===== src/rtl/nibble_serial_adder.sv =====
// Multi-cycle WIDTH-bit adder that reuses a 4-bit ripple-carry stage,
// processing one nibble per clock from the LSB up and reporting carry and signed overflow.
module nibble_serial_adder #(
    parameter int unsigned WIDTH = 16
) (
    input  logic             clk,
    input  logic             reset,
    input  logic             start,
    input  logic [WIDTH-1:0] a,
    input  logic [WIDTH-1:0] b,
    input  logic             c_in,
    output logic             busy,
    output logic             done,
    output logic [WIDTH-1:0] sum,
    output logic             c_out,
    output logic             overflow
);

    localparam int unsigned N     = WIDTH / 4;
    localparam int unsigned IDX_W = (N > 1) ? $clog2(N) : 1;

    typedef enum logic [1:0] {
        IDLE = 2'd0,
        RUN  = 2'd1,
        DONE = 2'd2
    } state_t;

    state_t             state;
    logic [WIDTH-1:0]   op_a;
    logic [WIDTH-1:0]   op_b;
    logic               carry;
    logic [IDX_W-1:0]   idx;

    logic [3:0]         nib_a;
    logic [3:0]         nib_b;
    logic [4:0]         nib_sum;
    logic               last_nib;
    logic [IDX_W+1:0]   bit_pos;

    // 4-bit ripple-carry stage fed by the currently selected operand nibbles
    always_comb begin
        bit_pos  = {idx, 2'b00};
        nib_a    = 4'(op_a >> bit_pos);
        nib_b    = 4'(op_b >> bit_pos);
        nib_sum  = 5'(nib_a) + 5'(nib_b) + 5'(carry);
        last_nib = (idx == IDX_W'(N - 1));
    end

    always_ff @(posedge clk) begin
        if (reset) begin
            state    <= IDLE;
            op_a     <= '0;
            op_b     <= '0;
            carry    <= 1'b0;
            idx      <= '0;
            busy     <= 1'b0;
            done     <= 1'b0;
            sum      <= '0;
            c_out    <= 1'b0;
            overflow <= 1'b0;
        end else begin
            done <= 1'b0;
            case (state)
                RUN: begin
                    sum   <= (sum & ~(WIDTH'(4'hF) << bit_pos))
                           | (WIDTH'(nib_sum[3:0]) << bit_pos);
                    carry <= nib_sum[4];
                    idx   <= idx + IDX_W'(1);
                    if (last_nib) begin
                        c_out    <= nib_sum[4];
                        overflow <= (op_a[WIDTH-1] == op_b[WIDTH-1])
                                 && (nib_sum[3] != op_a[WIDTH-1]);
                        state    <= DONE;
                        busy     <= 1'b0;
                        done     <= 1'b1;
                    end
                end
                default: begin
                    // IDLE and DONE both accept a new operation; start in RUN is dropped
                    if (start) begin
                        op_a     <= a;
                        op_b     <= b;
                        carry    <= c_in;
                        idx      <= '0;
                        sum      <= '0;
                        c_out    <= 1'b0;
                        overflow <= 1'b0;
                        state    <= RUN;
                        busy     <= 1'b1;
                    end else begin
                        state <= IDLE;
                    end
                end
            endcase
        end
    end

endmodule


===== config.mk =====
export PLATFORM = asap7
export DESIGN_NAME = nibble_serial_adder
export DESIGN_NICKNAME = d
export VERILOG_FILES = /design/src/rtl/nibble_serial_adder.sv
export SDC_FILE = /design/constraint.sdc
export NUM_CORES = 1
export LEC_CHECK = 0
export BUFFER_PORTS_ARGS = -buffer_cell BUFx2_ASAP7_75t_R
export CAP_MARGIN = 10
export CELL_PAD_IN_SITES_DETAIL_PLACEMENT = 1
export CELL_PAD_IN_SITES_GLOBAL_PLACEMENT = 1
export CORE_ASPECT_RATIO = 1.5
export CORE_MARGIN = 3
export CORE_UTILIZATION = 40
export CORNER = BC
export CTS_CLUSTER_DIAMETER = 20
export DETAILED_ROUTE_END_ITERATION = 12
export HOLD_SLACK_MARGIN = 6.0
export PLACE_DENSITY_LB_ADDON = 0.1
export SETUP_SLACK_MARGIN = 50.0
export SLEW_MARGIN = 10
export SYNTH_ARGS = -nofsm -noshare
export SYNTH_HDL_FRONTEND = slang
export SYNTH_SLANG_ARGS = --single-unit

===== constraint.sdc =====
# times in ps, capacitances in fF
create_clock -name clk -period 290 [get_ports clk]
set_input_delay 29 -clock clk [delete_from_list [all_inputs] [get_ports clk]]
set_output_delay 29 -clock clk [all_outputs]
set_load 0.5 [all_outputs]

Word-level counts from Yosys, hierarchy flattened
Cells that the tools add are included.
Widths: inputs -> output; s select.
- flip-flop bits (word level): 57
- input bits: 36
- output and inout port bits: 20
- logic and storage cells: 49
- $add $sub $neg: 3
- equal/unequal tests: 5
- shift operators: 4
- multiplexer cells: 18
- bitwise gates (word level): 4
- reduce and logical (&&, ||, !) cells: 5
- operators by type and width (operator ; number):
    $mux 16 ; 2
    $shr 16x4->4 ; 2
    $and 16x16->16 ; 1
    $not 16->16 ; 1
    $or 16x16->16 ; 1
    $shl 4x4->16 ; 1
    $shl 4x4->16 const A ; 1
    $mux 1 ; 12
    $mux 2 ; 4
    $add 4x4->5 ; 1
    $add 5x1->5 ; 1
    $reduce_and 2->1 ; 2
    $add 2x1->2 const B ; 1
    $eq 2x1->1 const B ; 1
    $eq 2x2->1 const B ; 1
    $ne 2x2->1 const B ; 1
    $reduce_bool 2->1 ; 1
    $reduce_or 2->1 ; 1
    $eq 1x1->1 ; 1
    $logic_and 1x1->1 ; 1
    $ne 1x1->1 ; 1
    $not 1->1 ; 1

Depth between registers and ports, before layout
Gate-level depths: netlist of the first run.
- word-level depth: 7
- mapped depth: 14
- gate-level depth less buffers: 11

Worst setup path after synthesis of the first run
OpenSTA, ideal clock, no wires.
- path kind: flip-flop to flip-flop
- start point: register idx[1]
- end point: register c_out
- arrival time: 273.4 ps
- required time: 275.0 ps
- slack: 1.6 ps
- stages on the path, launching flop included: 14
- path buffers: 3
- period minus slack after synthesis: 288.4 ps
- cells stage by stage: DFFHQNx1 -> BUFx6f -> BUFx3 -> BUFx2 -> AND2x2 -> AO21x1 -> OA21x2 -> FAx1 -> INVx1 -> FAx1 -> MAJx2 -> MAJx2 -> AO21x1 -> AND2x2
- cells in the longest elaborated chain, start to end: 5
- elaborated cells between the ends (all ways): 9
- classes of those cells: add/sub: 2; eq/ne: 2; shift: 2; mux: 2; reduce/logical: 1
- RTL lines (item ; RTL line ; text):
    start, declared ; 32 ; logic [IDX_W-1:0] idx;
    start signal, assigned ; 68 ; idx <= idx + IDX_W'(1);
    $shr 16x4->4 (on tied branches) ; 43, 44 ;
    $add 4x4->5 ; 45 ; nib_sum = 5'(nib_a) + 5'(nib_b) + 5'(carry);
    $add 5x1->5 ; 45 ;
    $mux 1 ; 69 ; if (last_nib) begin
    $mux 1 ; 63 ; case (state)
    end signal, assigned ; 70 ; c_out <= nib_sum[4];
    end, declared ; 15 ; output logic c_out,
Several ways; a longest one is shown, not always the timed one. The select of a mux whose other input is x is not followed.
A chain may end at the register's enable or synchronous reset.

Final worst setup path of the first run
Ends and elaborated chain as after synthesis.

==> results of run 1 <==
==> area by class of cell <==
class	count	area, sq um	share of cell area
multi-input combinational	181	19.0	0.384
sequential	57	16.7	0.336
timing repair buffer	95	7.10	0.143
tap	88	2.57	0.0518
inverter	49	2.20	0.0445
clock buffer	16	2.00	0.0404
==> cells in the mapped netlist, types with 3 or more instances <==
cell	number	area share
DFFHQNx1	57	0.42
INVx1	46	0.051
OA211x2	44	0.13
NAND2x1	36	0.080
AO21x1	24	0.053
BUFx2	16	0.030
NOR2x1	14	0.031
AND2x2	13	0.029
OA21x2	6	0.016
OA22x2	6	0.022
OAI22x1	6	0.022
AND3x1	5	0.011
MAJx2	4	0.013
OR3x1	4	0.0089
INVx2	3	0.0044
OR2x2	3	0.0067
==> flip-flops by register name (all words and copies together), names as in the netlist <==
signal	cells
op_a	16
c_out	1
carry	1
overflow	1
sum	16
state	2
busy	1
op_b	16
idx	2
done	1
==> final timing paths <==
| path | cells past startpoint | endpoint | slack [ps] |
|---|---|---|---|
| worst max-delay path | 12 | c_out | 44 |
| worst min-delay path | 2 | sum[0] | 8 |
| worst max register to register | 12 | c_out | 44 |
| worst min register to register | 1 | sum[13] | 36 |
==> power groups by stage <==
stage	Sequential (uW)	Clock, uW	Combinational [uW]
floorplan	338	0	118
global placement	341	0	139
detailed placement	341	0	140
CTS	331	279	153
global route	331	289	159
finish	330	277	152
==> layer usage <==
layer,track usage,vias to the layer above,share of wire
M1,-,1191,-
M2,0.0822,1478,0.37
M3,0.0857,91,0.47
M4,0.0245,38,0.089
M5,0.0251,0,0.074
M6,0,0,0
M7,0,-,0
==> stage by stage <==
step	utilization	area, sq um	cells	hold slack [ps]
detailed placement	0.469	44.9	435	35.8
floorplan	-	39.8	306	34.4
global route	0.518	49.5	486	6.85
global placement	0.469	44.9	435	35.7
finish	0.518	49.5	486	8.33
CTS	0.518	49.5	486	7.72
==> critical path, cell delays in order (launching register included) <==
cell,delay (ps)
DFFHQNx2,42
BUFx3,19
NAND2x1,7
OA211x2,27
INVx1,7
OA21x2,18
FAx1,14
INVx1,15
FAx1,20
MAJx2,24
MAJx2,19
AO21x1,15
AND2x2,13
==> logic make-up after synthesis <==
logic type / Yosys count / synth area share
flops: 57 / 0.422
buf+inv: 68 / 0.0977
simple gates: 78 / 0.176
fa+ha+maj: 6 / 0.0237
compound gates: 93 / 0.263
xor+xnor: 4 / 0.0170
==> layout by cell type, fill, tap and decap left out <==
master,instances
DFFHQNx2,2
XOR2x2,2
BUFx2,89
BUFx4,9
AO32x1,2
OA22x2,6
OA211x2,44
DFFHQNx1,55
NOR2x2,2
AO21x1,24
AND2x4,1
XNOR2x2,1
INVx2,2
OAI21x1,2
AND3x1,5
BUFx3,7
OA21x2,6
NOR2x1,14
BUFx12,3
OR3x1,4
AOI21x1,1
BUFx4f,2
FAx1,2
BUFx6f,1
MAJx2,4
XNOR2x1,1
AND2x2,12
NAND2x1,36
OAI22x1,6
INVx1,46
AO21x2,2
AND4x1,1
INVx3,1
OR2x2,3
==> timing repair <==
action	CTS	global route
setup buffers	3	0
hold buffers	32	0
pin swaps	2	1
gates resized for setup	3	0
endpoints found under the setup margin	15	13
endpoints found under the hold margin	32	0
==> impl_metrics.prom, run 1 <==
# TYPE chip_impl_metric gauge
chip_impl_metric{name="switching_power",unit="uW"} 193
chip_impl_metric{name="design.core.area",unit="sq um"} 95.6
chip_impl_metric{name="filler_cell_count",unit=""} 705
chip_impl_info{name="synth_ff_type",value="DFFHQNx1"} 1
chip_impl_metric{name="gp_congestion",unit=""} 0.534
chip_impl_metric{name="route.detailed.wl_per_inst",unit="microns"} 1.87
chip_impl_metric{name="cts-buffers-inserted",unit=""} 9
chip_impl_metric{name="detailed_placement_hpwl",unit="microns"} 695
chip_impl_metric{name="synth-seq-area-share",unit=""} 0.422
chip_impl_metric{name="final-max-slew-violation-count",unit=""} 0
chip_impl_metric{name="worstMarginPinSlew",unit="ps"} 108
chip_impl_info{name="worst_r2r_startpoint",value="idx[1]"} 1
chip_impl_info{name="hold_path.startpoint",value="reset"} 1
chip_impl_metric{name="fin_skew",unit="ps"} 2.82
chip_impl_metric{name="die-width",unit="microns"} 14.1
chip_impl_metric{name="power.density",unit="mW/mm^2"} 15300
chip_impl_metric{name="global_route_total_usage_across_every_layer",unit=""} 0.0444
chip_impl_metric{name="wl_m3",unit="microns"} 425
chip_impl_info{name="cts_tree",value="done"} 1
chip_impl_metric{name="die_extent_in_y",unit="microns"} 18.2
chip_impl_metric{name="port-buffer-count",unit=""} 55
chip_impl_info{name="setup.worst_path.end_class",value="flop"} 1
chip_impl_metric{name="final.setup.tns",unit="ps"} 0
chip_impl_info{name="grt_setup_unrepaired",value="true"} 1
chip_impl_metric{name="cts_htree_levels",unit=""} 3
chip_impl_metric{name="area_growth",unit="%"} 25.6
chip_impl_metric{name="grt_overflow",unit=""} 0
chip_impl_metric{name="p_int",unit="uW"} 566
chip_impl_metric{name="hold_viol",unit=""} 0
chip_impl_metric{name="irDropWorstVdd",unit="mV"} 3.69
chip_impl_metric{name="synth_warnings",unit=""} 1
chip_impl_metric{name="number_of_unique_standard_cell_types_used_by_synthesis",unit=""} 28
chip_impl_metric{name="fmax",unit="GHz"} 4.07
chip_impl_metric{name="timing.final.crit_period",unit="ps"} 246
chip_impl_metric{name="sequential_power_share",unit=""} 0.435
chip_impl_metric{name="min_period_over_period",unit=""} 0.847
chip_impl_metric{name="layout.nets",unit=""} 431
chip_impl_metric{name="timing.critical_path.arrival",unit="ps"} 288
chip_impl_metric{name="preCtsSetupSlack",unit="ps"} 13.7
chip_impl_metric{name="clk-insertion-delay-late",unit="ps"} 45
chip_impl_metric{name="cts_sinks",unit=""} 57
chip_impl_metric{name="netlist_instances",unit=""} 306
chip_impl_metric{name="finalWorstSetupSlack",unit="ps"} 44.5
chip_impl_metric{name="grt_pass1_wl",unit="microns"} 1430
chip_impl_metric{name="die_area",unit="sq um"} 256
chip_impl_metric{name="synth.net_count",unit=""} 344
chip_impl_metric{name="comb_power_share",unit=""} 0.200
chip_impl_metric{name="clkSlewWorstSetupHoldPaths",unit="ps"} 15
chip_impl_info{name="run_status",value="completed"} 1
chip_impl_metric{name="drt_first_pass_iters",unit=""} 2
chip_impl_metric{name="crit_required",unit="ps"} 332
chip_impl_metric{name="total_wire_length",unit="microns"} 907
chip_impl_metric{name="max_cap_viol_count",unit=""} 0
chip_impl_metric{name="detailroute.wirelength.m4",unit="microns"} 81
chip_impl_info{name="min_path_type",value="input port to flop"} 1
chip_impl_metric{name="maximum_number_of_pins_on_one_net_before_global_route_repair",unit=""} 55
chip_impl_info{name="cts.root.buffer_cell",value="BUFx4"} 1
chip_impl_metric{name="setup-violations-final",unit=""} 0
chip_impl_metric{name="synth.ff_latch_count",unit=""} 57
chip_impl_metric{name="detail-route-antenna-nets",unit=""} 0
chip_impl_metric{name="fp-row-count",unit=""} 44
chip_impl_metric{name="antennaDiodeCount",unit=""} 0
chip_impl_metric{name="m2_length",unit="microns"} 332
chip_impl_metric{name="synthesis.area_per_instance",unit="sq um"} 0.129
chip_impl_metric{name="critPathMaxFanout",unit=""} 7
chip_impl_metric{name="vias",unit=""} 2798
chip_impl_metric{name="total_power",unit="uW"} 759
chip_impl_metric{name="boundaryPins",unit=""} 56
chip_impl_metric{name="detail_route.vias_per_cell",unit=""} 5.76
chip_impl_metric{name="drive_above_1_share",unit=""} 0.500
chip_impl_metric{name="slew_headroom",unit=""} 0.662
chip_impl_metric{name="p_leak",unit="uW"} 0.0306
chip_impl_metric{name="mapped_cell_area",unit="sq um"} 39.4
chip_impl_info{name="critical_path.startpoint",value="idx[1]"} 1
chip_impl_metric{name="power_frac_clock",unit=""} 0.365
chip_impl_metric{name="async_reset_ff_frac",unit=""} 0
chip_impl_metric{name="post-route-drc-count",unit=""} 0
chip_impl_metric{name="cts-root-to-sink-buffers",unit=""} 2
chip_impl_metric{name="detail_route.iter0.violations",unit=""} 80
chip_impl_metric{name="via_count_of_the_first_global_routing_pass",unit=""} 2912
chip_impl_info{name="setup.worst_path.class",value="flop to flop"} 1
chip_impl_info{name="crit_path_start_kind",value="flop"} 1
chip_impl_metric{name="switching_share",unit=""} 0.254
chip_impl_metric{name="initial_utilization",unit=""} 0.412
Power figures use the tool's default switching activity.
==> run 2: changes to the inputs <==
ABC_AREA = 1   (was unset)
CORE_UTILIZATION = 45   (was 40)
clock period = 230 ps   (was 290 ps; I/O delays follow)
==> impl_metrics.prom, run 2 <==
# TYPE chip_impl_metric gauge
chip_impl_metric{name="max_cap_viol_count",unit=""} 0
chip_impl_metric{name="synth_compound_area_frac",unit=""} 0.331
chip_impl_info{name="synthTopCellsByCount",value="INVx1 (63), DFFHQNx1 (57), OA21x2 (56)"} 1
chip_impl_info{name="crit_path_start_kind",value="flop"} 1
chip_impl_info{name="synth_ff_type",value="DFFHQNx1"} 1
chip_impl_metric{name="boundaryPins",unit=""} 56
chip_impl_info{name="worst_r2r_startpoint",value="idx[0]"} 1
chip_impl_metric{name="antennaDiodeCount",unit=""} 0
chip_impl_metric{name="irDropWorstVdd",unit="mV"} 3.01
chip_impl_metric{name="detailed_placement_hpwl",unit="microns"} 862
chip_impl_metric{name="clkSlewWorstSetupHoldPaths",unit="ps"} 15
chip_impl_metric{name="design.core.area",unit="sq um"} 95.6
chip_impl_metric{name="layout.nets",unit=""} 552
chip_impl_metric{name="route.detailed.wl_per_inst",unit="microns"} 1.98
chip_impl_metric{name="synth.ff_latch_count",unit=""} 57
chip_impl_info{name="ys_top_cells_by_area",value="DFFHQNx1 (37%), OA21x2 (13%), NAND2x1 (7.1%)"} 1
chip_impl_metric{name="critPathMaxFanout",unit=""} 5
chip_impl_metric{name="die_extent_in_y",unit="microns"} 18.2
chip_impl_metric{name="die-width",unit="microns"} 14.1
chip_impl_metric{name="cts_sinks",unit=""} 57
chip_impl_metric{name="cts-root-to-sink-buffers",unit=""} 2
chip_impl_metric{name="cts-buffers-inserted",unit=""} 9
chip_impl_metric{name="grt_pass1_wl",unit="microns"} 1870
chip_impl_metric{name="port-buffer-count",unit=""} 55
chip_impl_metric{name="post-route-drc-count",unit=""} 0
chip_impl_metric{name="global_route_total_usage_across_every_layer",unit=""} 0.0587
chip_impl_metric{name="fmax",unit="GHz"} 3.74
chip_impl_metric{name="number_of_unique_standard_cell_types_used_by_synthesis",unit=""} 29
chip_impl_metric{name="synth_warnings",unit=""} 1
chip_impl_metric{name="preCtsSetupSlack",unit="ps"} -45.0
chip_impl_metric{name="fin_skew",unit="ps"} 3.11
chip_impl_metric{name="timing.critical_path.arrival",unit="ps"} 306
chip_impl_info{name="critical_path.reg2reg.endpoint",value="sum[9]"} 1
chip_impl_info{name="run_status",value="finished, violations left"} 1
chip_impl_metric{name="async_reset_ff_frac",unit=""} 0
chip_impl_metric{name="slew_headroom",unit=""} 0.800
chip_impl_metric{name="wl_m3",unit="microns"} 638
chip_impl_info{name="cts.root.buffer_cell",value="BUFx4"} 1
chip_impl_metric{name="synth-seq-area-share",unit=""} 0.374
chip_impl_metric{name="vias",unit=""} 3537
chip_impl_metric{name="fp-row-count",unit=""} 44
chip_impl_metric{name="setup-violations-final",unit=""} 16
chip_impl_metric{name="synth_top_area_share",unit=""} 0.374
chip_impl_metric{name="total_wire_length",unit="microns"} 1200
chip_impl_info{name="layout.cells.most_common",value="BUFx2"} 1
chip_impl_metric{name="cts_htree_levels",unit=""} 3
chip_impl_metric{name="clk-insertion-delay-late",unit="ps"} 46
chip_impl_metric{name="crit_required",unit="ps"} 268
chip_impl_info{name="setup.worst_path.end_class",value="flop"} 1
chip_impl_metric{name="final.setup.tns",unit="ps"} -308
chip_impl_metric{name="synthesis.area_per_instance",unit="sq um"} 0.125
chip_impl_metric{name="via_count_of_the_first_global_routing_pass",unit=""} 3722
chip_impl_metric{name="grt_overflow",unit=""} 0
chip_impl_info{name="combinational_family_with_the_most_area_after_synthesis",value="compound AO/OA/AOI/OAI gates"} 1
chip_impl_metric{name="drive_above_1_share",unit=""} 0.547
chip_impl_metric{name="gp_congestion",unit=""} 0.570
chip_impl_metric{name="detailroute.wirelength.m4",unit="microns"} 97
chip_impl_metric{name="detail-route-antenna-nets",unit=""} 0
chip_impl_info{name="reg_top3",value="op_a x16, op_b x16, sum x16"} 1
chip_impl_info{name="setup.worst_path.class",value="flop to flop"} 1
chip_impl_info{name="violated_checks",value="setup timing"} 1
chip_impl_metric{name="timing.final.crit_period",unit="ps"} 267
chip_impl_metric{name="fin_cells",unit=""} 607
chip_impl_metric{name="ff2ff_path_depth",unit=""} 12
chip_impl_metric{name="yosys.area_share.adder",unit=""} 0.00920
chip_impl_metric{name="post_synth_xor_area_fraction",unit=""} 0.00722
chip_impl_metric{name="mapped_cell_area",unit="sq um"} 44.4
chip_impl_metric{name="synth_simple_gate_area_share",unit=""} 0.169
chip_impl_metric{name="power.density",unit="mW/mm^2"} 17200
chip_impl_info{name="layout_common_cells",value="BUFx2 (120), INVx1 (61), OA21x2 (56), DFFHQNx1 (56), BUFx3 (39)"} 1
chip_impl_metric{name="synth.net_count",unit=""} 394
chip_impl_metric{name="detail_route.iter0.violations",unit=""} 63
chip_impl_info{name="synth.most_common_cell",value="INVx1"} 1
chip_impl_metric{name="initial_utilization",unit=""} 0.464
chip_impl_metric{name="drt_first_pass_iters",unit=""} 3
chip_impl_metric{name="hold_viol",unit=""} 0
chip_impl_info{name="netlist.top_cell.by_area",value="DFFHQNx1"} 1
chip_impl_metric{name="filler_cell_count",unit=""} 794
chip_impl_info{name="min_path_type",value="input port to flop"} 1
chip_impl_metric{name="die_area",unit="sq um"} 256
chip_impl_metric{name="final-max-slew-violation-count",unit=""} 0
chip_impl_info{name="grt_setup_unrepaired",value="true"} 1
chip_impl_metric{name="min_period_over_period",unit=""} 1.16
chip_impl_info{name="critical_path.startpoint",value="idx[0]"} 1
chip_impl_metric{name="detail_route.vias_per_cell",unit=""} 5.83
chip_impl_metric{name="multiInputGateArea",unit="sq um"} 23.0
chip_impl_metric{name="netlist_instances",unit=""} 356
chip_impl_metric{name="worstMarginPinSlew",unit="ps"} 64.1
chip_impl_metric{name="sequential_cell_area",unit="sq um"} 16.6
chip_impl_metric{name="r2r_setup_slack",unit="ps"} -37
chip_impl_metric{name="maximum_number_of_pins_on_one_net_before_global_route_repair",unit=""} 35
chip_impl_metric{name="finalWorstSetupSlack",unit="ps"} -37.5
chip_impl_metric{name="area_growth",unit="%"} 35.7
chip_impl_metric{name="p_leak",unit="uW"} 0.0387
chip_impl_metric{name="m2_length",unit="microns"} 413
chip_impl_info{name="critical_path.endpoint",value="sum[9]"} 1
chip_impl_metric{name="dp_cells",unit=""} 523
chip_impl_info{name="cts_tree",value="done"} 1
==> run 2: changes by cell type after synthesis, moves of 4 or more <==
cell	change
OA22x2	-6
AOI22x1	+4
AO21x1	-10
INVx1	+17
NOR2x2	+6
MAJx2	-4
OAI22x1	-5
AOI21x1	+16
OR3x1	-4
OAI21x1	+15
OA211x2	-31
OA21x2	+50
AO32x1	+4
==> run 2: metal layers <==
layer | global-route usage | part of all wire | vias to the layer above
M7 | 0 | 0 | -
M5 | 0.0210 | 0.046 | 0
M2 | 0.106 | 0.34 | 1894
M4 | 0.0259 | 0.081 | 39
M3 | 0.130 | 0.53 | 129
M6 | 0 | 0 | 0
M1 | - | - | 1475
==> run 2: through the flow <==
stage          power, uW  hold WS, ps   util  instance area [sq um]
2_1_floorplan        617         27.5      -                   44.5
3_3_place_gp         678         40.1  0.556                   53.2
3_5_place_dp         680         40.2  0.556                   53.2
4_1_cts             1040         6.51  0.628                   60.1
5_1_grt             1060         5.43  0.630                   60.3
6_report            1040         7.99  0.630                   60.3
==> run 2: how the worst min path moves through the flow <==
| stage | start | end | slack [ps] | cells past startpoint |
|---|---|---|---|---|
| 6_report | a[10] | op_a[10] | 8 | 3 |
| 5_1_grt | a[10] | op_a[10] | 5 | 3 |
| 4_1_cts | a[13] | op_a[13] | 7 | 3 |
| 3_5_place_dp | a[0] | op_a[0] | 40 | 2 |
| 3_3_place_gp | b[10] | op_b[10] | 40 | 2 |
| 2_1_floorplan | c_in | carry | 28 | 2 |
==> run 2: power breakdown <==
group / switching (uW) / leakage (uW) / internal (uW)
registers: 12.8 / 0.00929 / 402
clock network: 140 / 0.00153 / 198
logic: 142 / 0.0279 / 143
==> run 2: layout make-up <==
| class | instances | share of cell area |
|---|---|---|
| multi-input cells | 215 | 0.382 |
| flip-flops and latches | 57 | 0.276 |
| repair buffers | 164 | 0.215 |
| inverters | 67 | 0.0527 |
| well taps | 88 | 0.0426 |
| clock buffers | 16 | 0.0319 |
==> run 2: cells by family after synthesis <==
family | after synthesis
adders and majority gates | 2
AOI/OAI and AO/OA | 133
DFF | 57
xor gates and xnor gates | 2
and+or+nand+nor | 78
buffers and inverters | 84
==> run 2: repair_timing <==
item / CTS / global route
endpoints found under the hold margin: 39 / 2
gates resized for setup: 4 / 1
hold buffers: 62 / 2
cloned: 0 / 0
endpoints found under the setup margin: 48 / 48
setup buffers: 4 / 0
pin swaps: 17 / 3
==> run 2: critical path, stage by stage (launching register included) <==
cell and delay [ps]:
DFFHQNx1 42, BUFx6f 22, INVx11 6, NOR2x2 9
AO22x2 20, AOI221x1 15, FAx1 19, INVx1 18
FAx1 34, BUFx3 19, AND3x1 22, AO21x1 14
OA211x2 19
==> run 3: changes to the inputs <==
PLACE_DENSITY_LB_ADDON = 0.12   (was 0.1)
==> impl_metrics.prom, run 3 (synthesis results as in run 2) <==
# TYPE chip_impl_metric gauge
chip_impl_info{name="critical_path.startpoint",value="idx[1]"} 1
chip_impl_metric{name="cts_htree_levels",unit=""} 3
chip_impl_metric{name="worstMarginPinSlew",unit="ps"} 66.9
chip_impl_metric{name="sequential_power_share",unit=""} 0.408
chip_impl_metric{name="dpl_cell_area",unit="sq um"} 52.7
chip_impl_info{name="crit_path_start_kind",value="flop"} 1
chip_impl_metric{name="detailed_placement_hpwl",unit="microns"} 843
chip_impl_metric{name="initial_utilization",unit=""} 0.464
chip_impl_metric{name="slew_headroom",unit=""} 0.791
chip_impl_metric{name="grt_pass1_wl",unit="microns"} 1830
chip_impl_info{name="crit_path_frequent_cell",value="FAx1"} 1
chip_impl_metric{name="cts_sinks",unit=""} 57
chip_impl_metric{name="total_wire_length",unit="microns"} 1160
chip_impl_metric{name="comb_power_share",unit=""} 0.280
chip_impl_metric{name="crit_required",unit="ps"} 274
chip_impl_metric{name="drive_above_1_share",unit=""} 0.551
chip_impl_metric{name="clkSlewWorstSetupHoldPaths",unit="ps"} 15
chip_impl_info{name="layout_common_cells",value="BUFx2 (121), INVx1 (60), OA21x2 (56), DFFHQNx1 (56), BUFx3 (36)"} 1
chip_impl_metric{name="detail_route.vias_per_cell",unit=""} 5.89
chip_impl_metric{name="global_route_total_usage_across_every_layer",unit=""} 0.0563
chip_impl_metric{name="dp_cells",unit=""} 518
chip_impl_info{name="grt_setup_unrepaired",value="true"} 1
chip_impl_metric{name="maximum_number_of_pins_on_one_net_before_global_route_repair",unit=""} 40
chip_impl_metric{name="vias",unit=""} 3549
chip_impl_metric{name="antennaDiodeCount",unit=""} 0
chip_impl_metric{name="cpPeakStageDelay",unit="ps"} 50
chip_impl_metric{name="fin_cells",unit=""} 603
chip_impl_metric{name="switching_share",unit=""} 0.288
chip_impl_metric{name="grt_overflow",unit=""} 0
chip_impl_metric{name="detail_route.iter0.violations",unit=""} 56
chip_impl_info{name="layout.cells.most_common",value="BUFx2"} 1
chip_impl_info{name="worst_r2r_startpoint",value="idx[1]"} 1
chip_impl_metric{name="timing.final.crit_period",unit="ps"} 267
chip_impl_info{name="cpMaxStageDelayCell",value="DFFHQNx2"} 1
chip_impl_info{name="reg_top3",value="op_a x16, op_b x16, sum x16"} 1
chip_impl_metric{name="r2r_setup_slack",unit="ps"} -37
chip_impl_metric{name="ff2ff_path_depth",unit=""} 10
chip_impl_info{name="cts_tree",value="done"} 1
chip_impl_metric{name="fin_skew",unit="ps"} 2.61
chip_impl_metric{name="route.detailed.wl_per_inst",unit="microns"} 1.92
chip_impl_metric{name="fp-row-count",unit=""} 44
chip_impl_metric{name="boundaryPins",unit=""} 56
chip_impl_info{name="critical_path.reg2reg.endpoint",value="sum[5]"} 1
chip_impl_info{name="cts.root.buffer_cell",value="BUFx4"} 1
chip_impl_info{name="path_cells",value="BUFx6f > NOR2x2 > AO22x2 > AOI221x1 > FAx1 > INVx1 > FAx1 > AND3x1 > AO21x1 > OA211x2"} 1
chip_impl_metric{name="fmax",unit="GHz"} 3.74
chip_impl_info{name="run_status",value="finished, violations left"} 1
chip_impl_metric{name="finalWorstSetupSlack",unit="ps"} -37.2
chip_impl_metric{name="layout.nets",unit=""} 548
chip_impl_metric{name="hold_viol",unit=""} 0
chip_impl_metric{name="via_count_of_the_first_global_routing_pass",unit=""} 3648
chip_impl_metric{name="critPathMaxFanout",unit=""} 4
chip_impl_metric{name="postLayoutCoreUtil",unit=""} 0.630
chip_impl_metric{name="switching_power",unit="uW"} 293
chip_impl_info{name="critical_path.endpoint",value="sum[5]"} 1
chip_impl_metric{name="power.density",unit="mW/mm^2"} 16900
chip_impl_metric{name="final-max-slew-violation-count",unit=""} 0
chip_impl_metric{name="cts-buffers-inserted",unit=""} 9
chip_impl_metric{name="design.core.area",unit="sq um"} 95.6
chip_impl_metric{name="cts-root-to-sink-buffers",unit=""} 2
chip_impl_metric{name="max_cap_viol_count",unit=""} 0
chip_impl_info{name="min_path_type",value="input port to flop"} 1
chip_impl_metric{name="drt_first_pass_iters",unit=""} 4
chip_impl_metric{name="min_period_over_period",unit=""} 1.16
chip_impl_metric{name="irDropWorstVdd",unit="mV"} 3.43
chip_impl_info{name="setup.worst_path.class",value="flop to flop"} 1
chip_impl_metric{name="die-width",unit="microns"} 14.1
chip_impl_metric{name="stdcell_area",unit="sq um"} 60.2
chip_impl_metric{name="port-buffer-count",unit=""} 55
chip_impl_metric{name="area_growth",unit="%"} 35.6
chip_impl_metric{name="die_area",unit="sq um"} 256
chip_impl_metric{name="post-route-drc-count",unit=""} 0
chip_impl_metric{name="p_int",unit="uW"} 726
chip_impl_info{name="violated_checks",value="setup timing"} 1
chip_impl_metric{name="setup-violations-final",unit=""} 17
chip_impl_metric{name="p_leak",unit="uW"} 0.0388
chip_impl_metric{name="holdPathStages",unit=""} 3
chip_impl_metric{name="die_extent_in_y",unit="microns"} 18.2
chip_impl_metric{name="detail-route-antenna-nets",unit=""} 0
chip_impl_metric{name="gp_congestion",unit=""} 0.547
chip_impl_metric{name="clk-insertion-delay-late",unit="ps"} 46
chip_impl_metric{name="power_frac_clock",unit=""} 0.312
chip_impl_metric{name="timing.critical_path.arrival",unit="ps"} 311
chip_impl_info{name="setup.worst_path.end_class",value="flop"} 1
[run 3: area by class of cell]
| class | count | area [sq um] |
|---|---|---|
| clock buffers | 15 | 1.72 |
| clock inverters | 1 | 0.0729 |
| fillers | 769 | 35.4 |
| inverters | 67 | 3.19 |
| multi-input cells | 215 | 23.3 |
| flip-flops and latches | 57 | 16.6 |
| well taps | 88 | 2.57 |
| repair buffers | 160 | 12.7 |
[run 3: power groups by stage]
stage | logic [uW] | registers (uW) | clock network [uW]
after floorplan | 191 | 426 | 0
after global placement | 247 | 427 | 0
after detailed placement | 249 | 427 | 0
after CTS | 280 | 415 | 320
after global routing | 299 | 416 | 332
final | 285 | 415 | 318
[run 3: worst min path at each step]
| stage | from | slack [ps] | endpoint |
|---|---|---|---|
| 3_5_place_dp | b[10] | 40 | op_b[10] |
| 4_1_cts | a[10] | 7 | op_a[10] |
| 6_report | a[13] | 9 | op_a[13] |
| 3_3_place_gp | b[3] | 40 | op_b[3] |
| 2_1_floorplan | c_in | 28 | carry |
| 5_1_grt | a[2] | 6 | op_a[2] |
[run 3: per-layer routing]
| metal | GRT usage | vias to the layer above | routed length [microns] | part of all wire |
|---|---|---|---|---|
| M1 | - | 1467 | - | - |
| M2 | 0.101 | 1909 | 394 | 0.34 |
| M3 | 0.121 | 130 | 600 | 0.52 |
| M4 | 0.0277 | 43 | 101 | 0.087 |
| M5 | 0.0224 | 0 | 60 | 0.052 |
| M6 | 0 | 0 | 0 | 0 |
| M7 | 0 | - | 0 | 0 |
[run 3: metrics by stage]
| stage | hold slack [ps] | total power, uW | setup slack [ps] | TNS [ps] |
|---|---|---|---|---|
| 3_5_place_dp | 40.3 | 676 | -40.6 | -376 |
| 6_report | 8.51 | 1020 | -37.2 | -362 |
| 2_1_floorplan | 27.5 | 617 | -79.8 | -798 |
| 5_1_grt | 6.16 | 1050 | -46.2 | -492 |
| 4_1_cts | 6.92 | 1020 | -34.4 | -284 |
| 3_3_place_gp | 40.1 | 673 | -32.8 | -261 |
[run 3: worst max-delay path: cells and delay by family (launching register included)]
kind / cells / cell delay (ps)
AO/OA/AOI/OAI: 4 / 72
buffers and inverters: 2 / 38
adder cells (fa/ha/maj): 2 / 71
flip-flops: 1 / 50
AND/OR/NAND/NOR: 2 / 33
[run 3: what timing repair did]
| item | 4_1_cts | 5_1_grt |
|---|---|---|
| setup buffers | 4 | 2 |
| setup endpoints to repair | 19 | 45 |
| gates resized for setup | 3 | 8 |
| hold buffers | 62 | 1 |
| endpoints found under the hold margin | 39 | 1 |
| pin swaps | 20 | 8 |
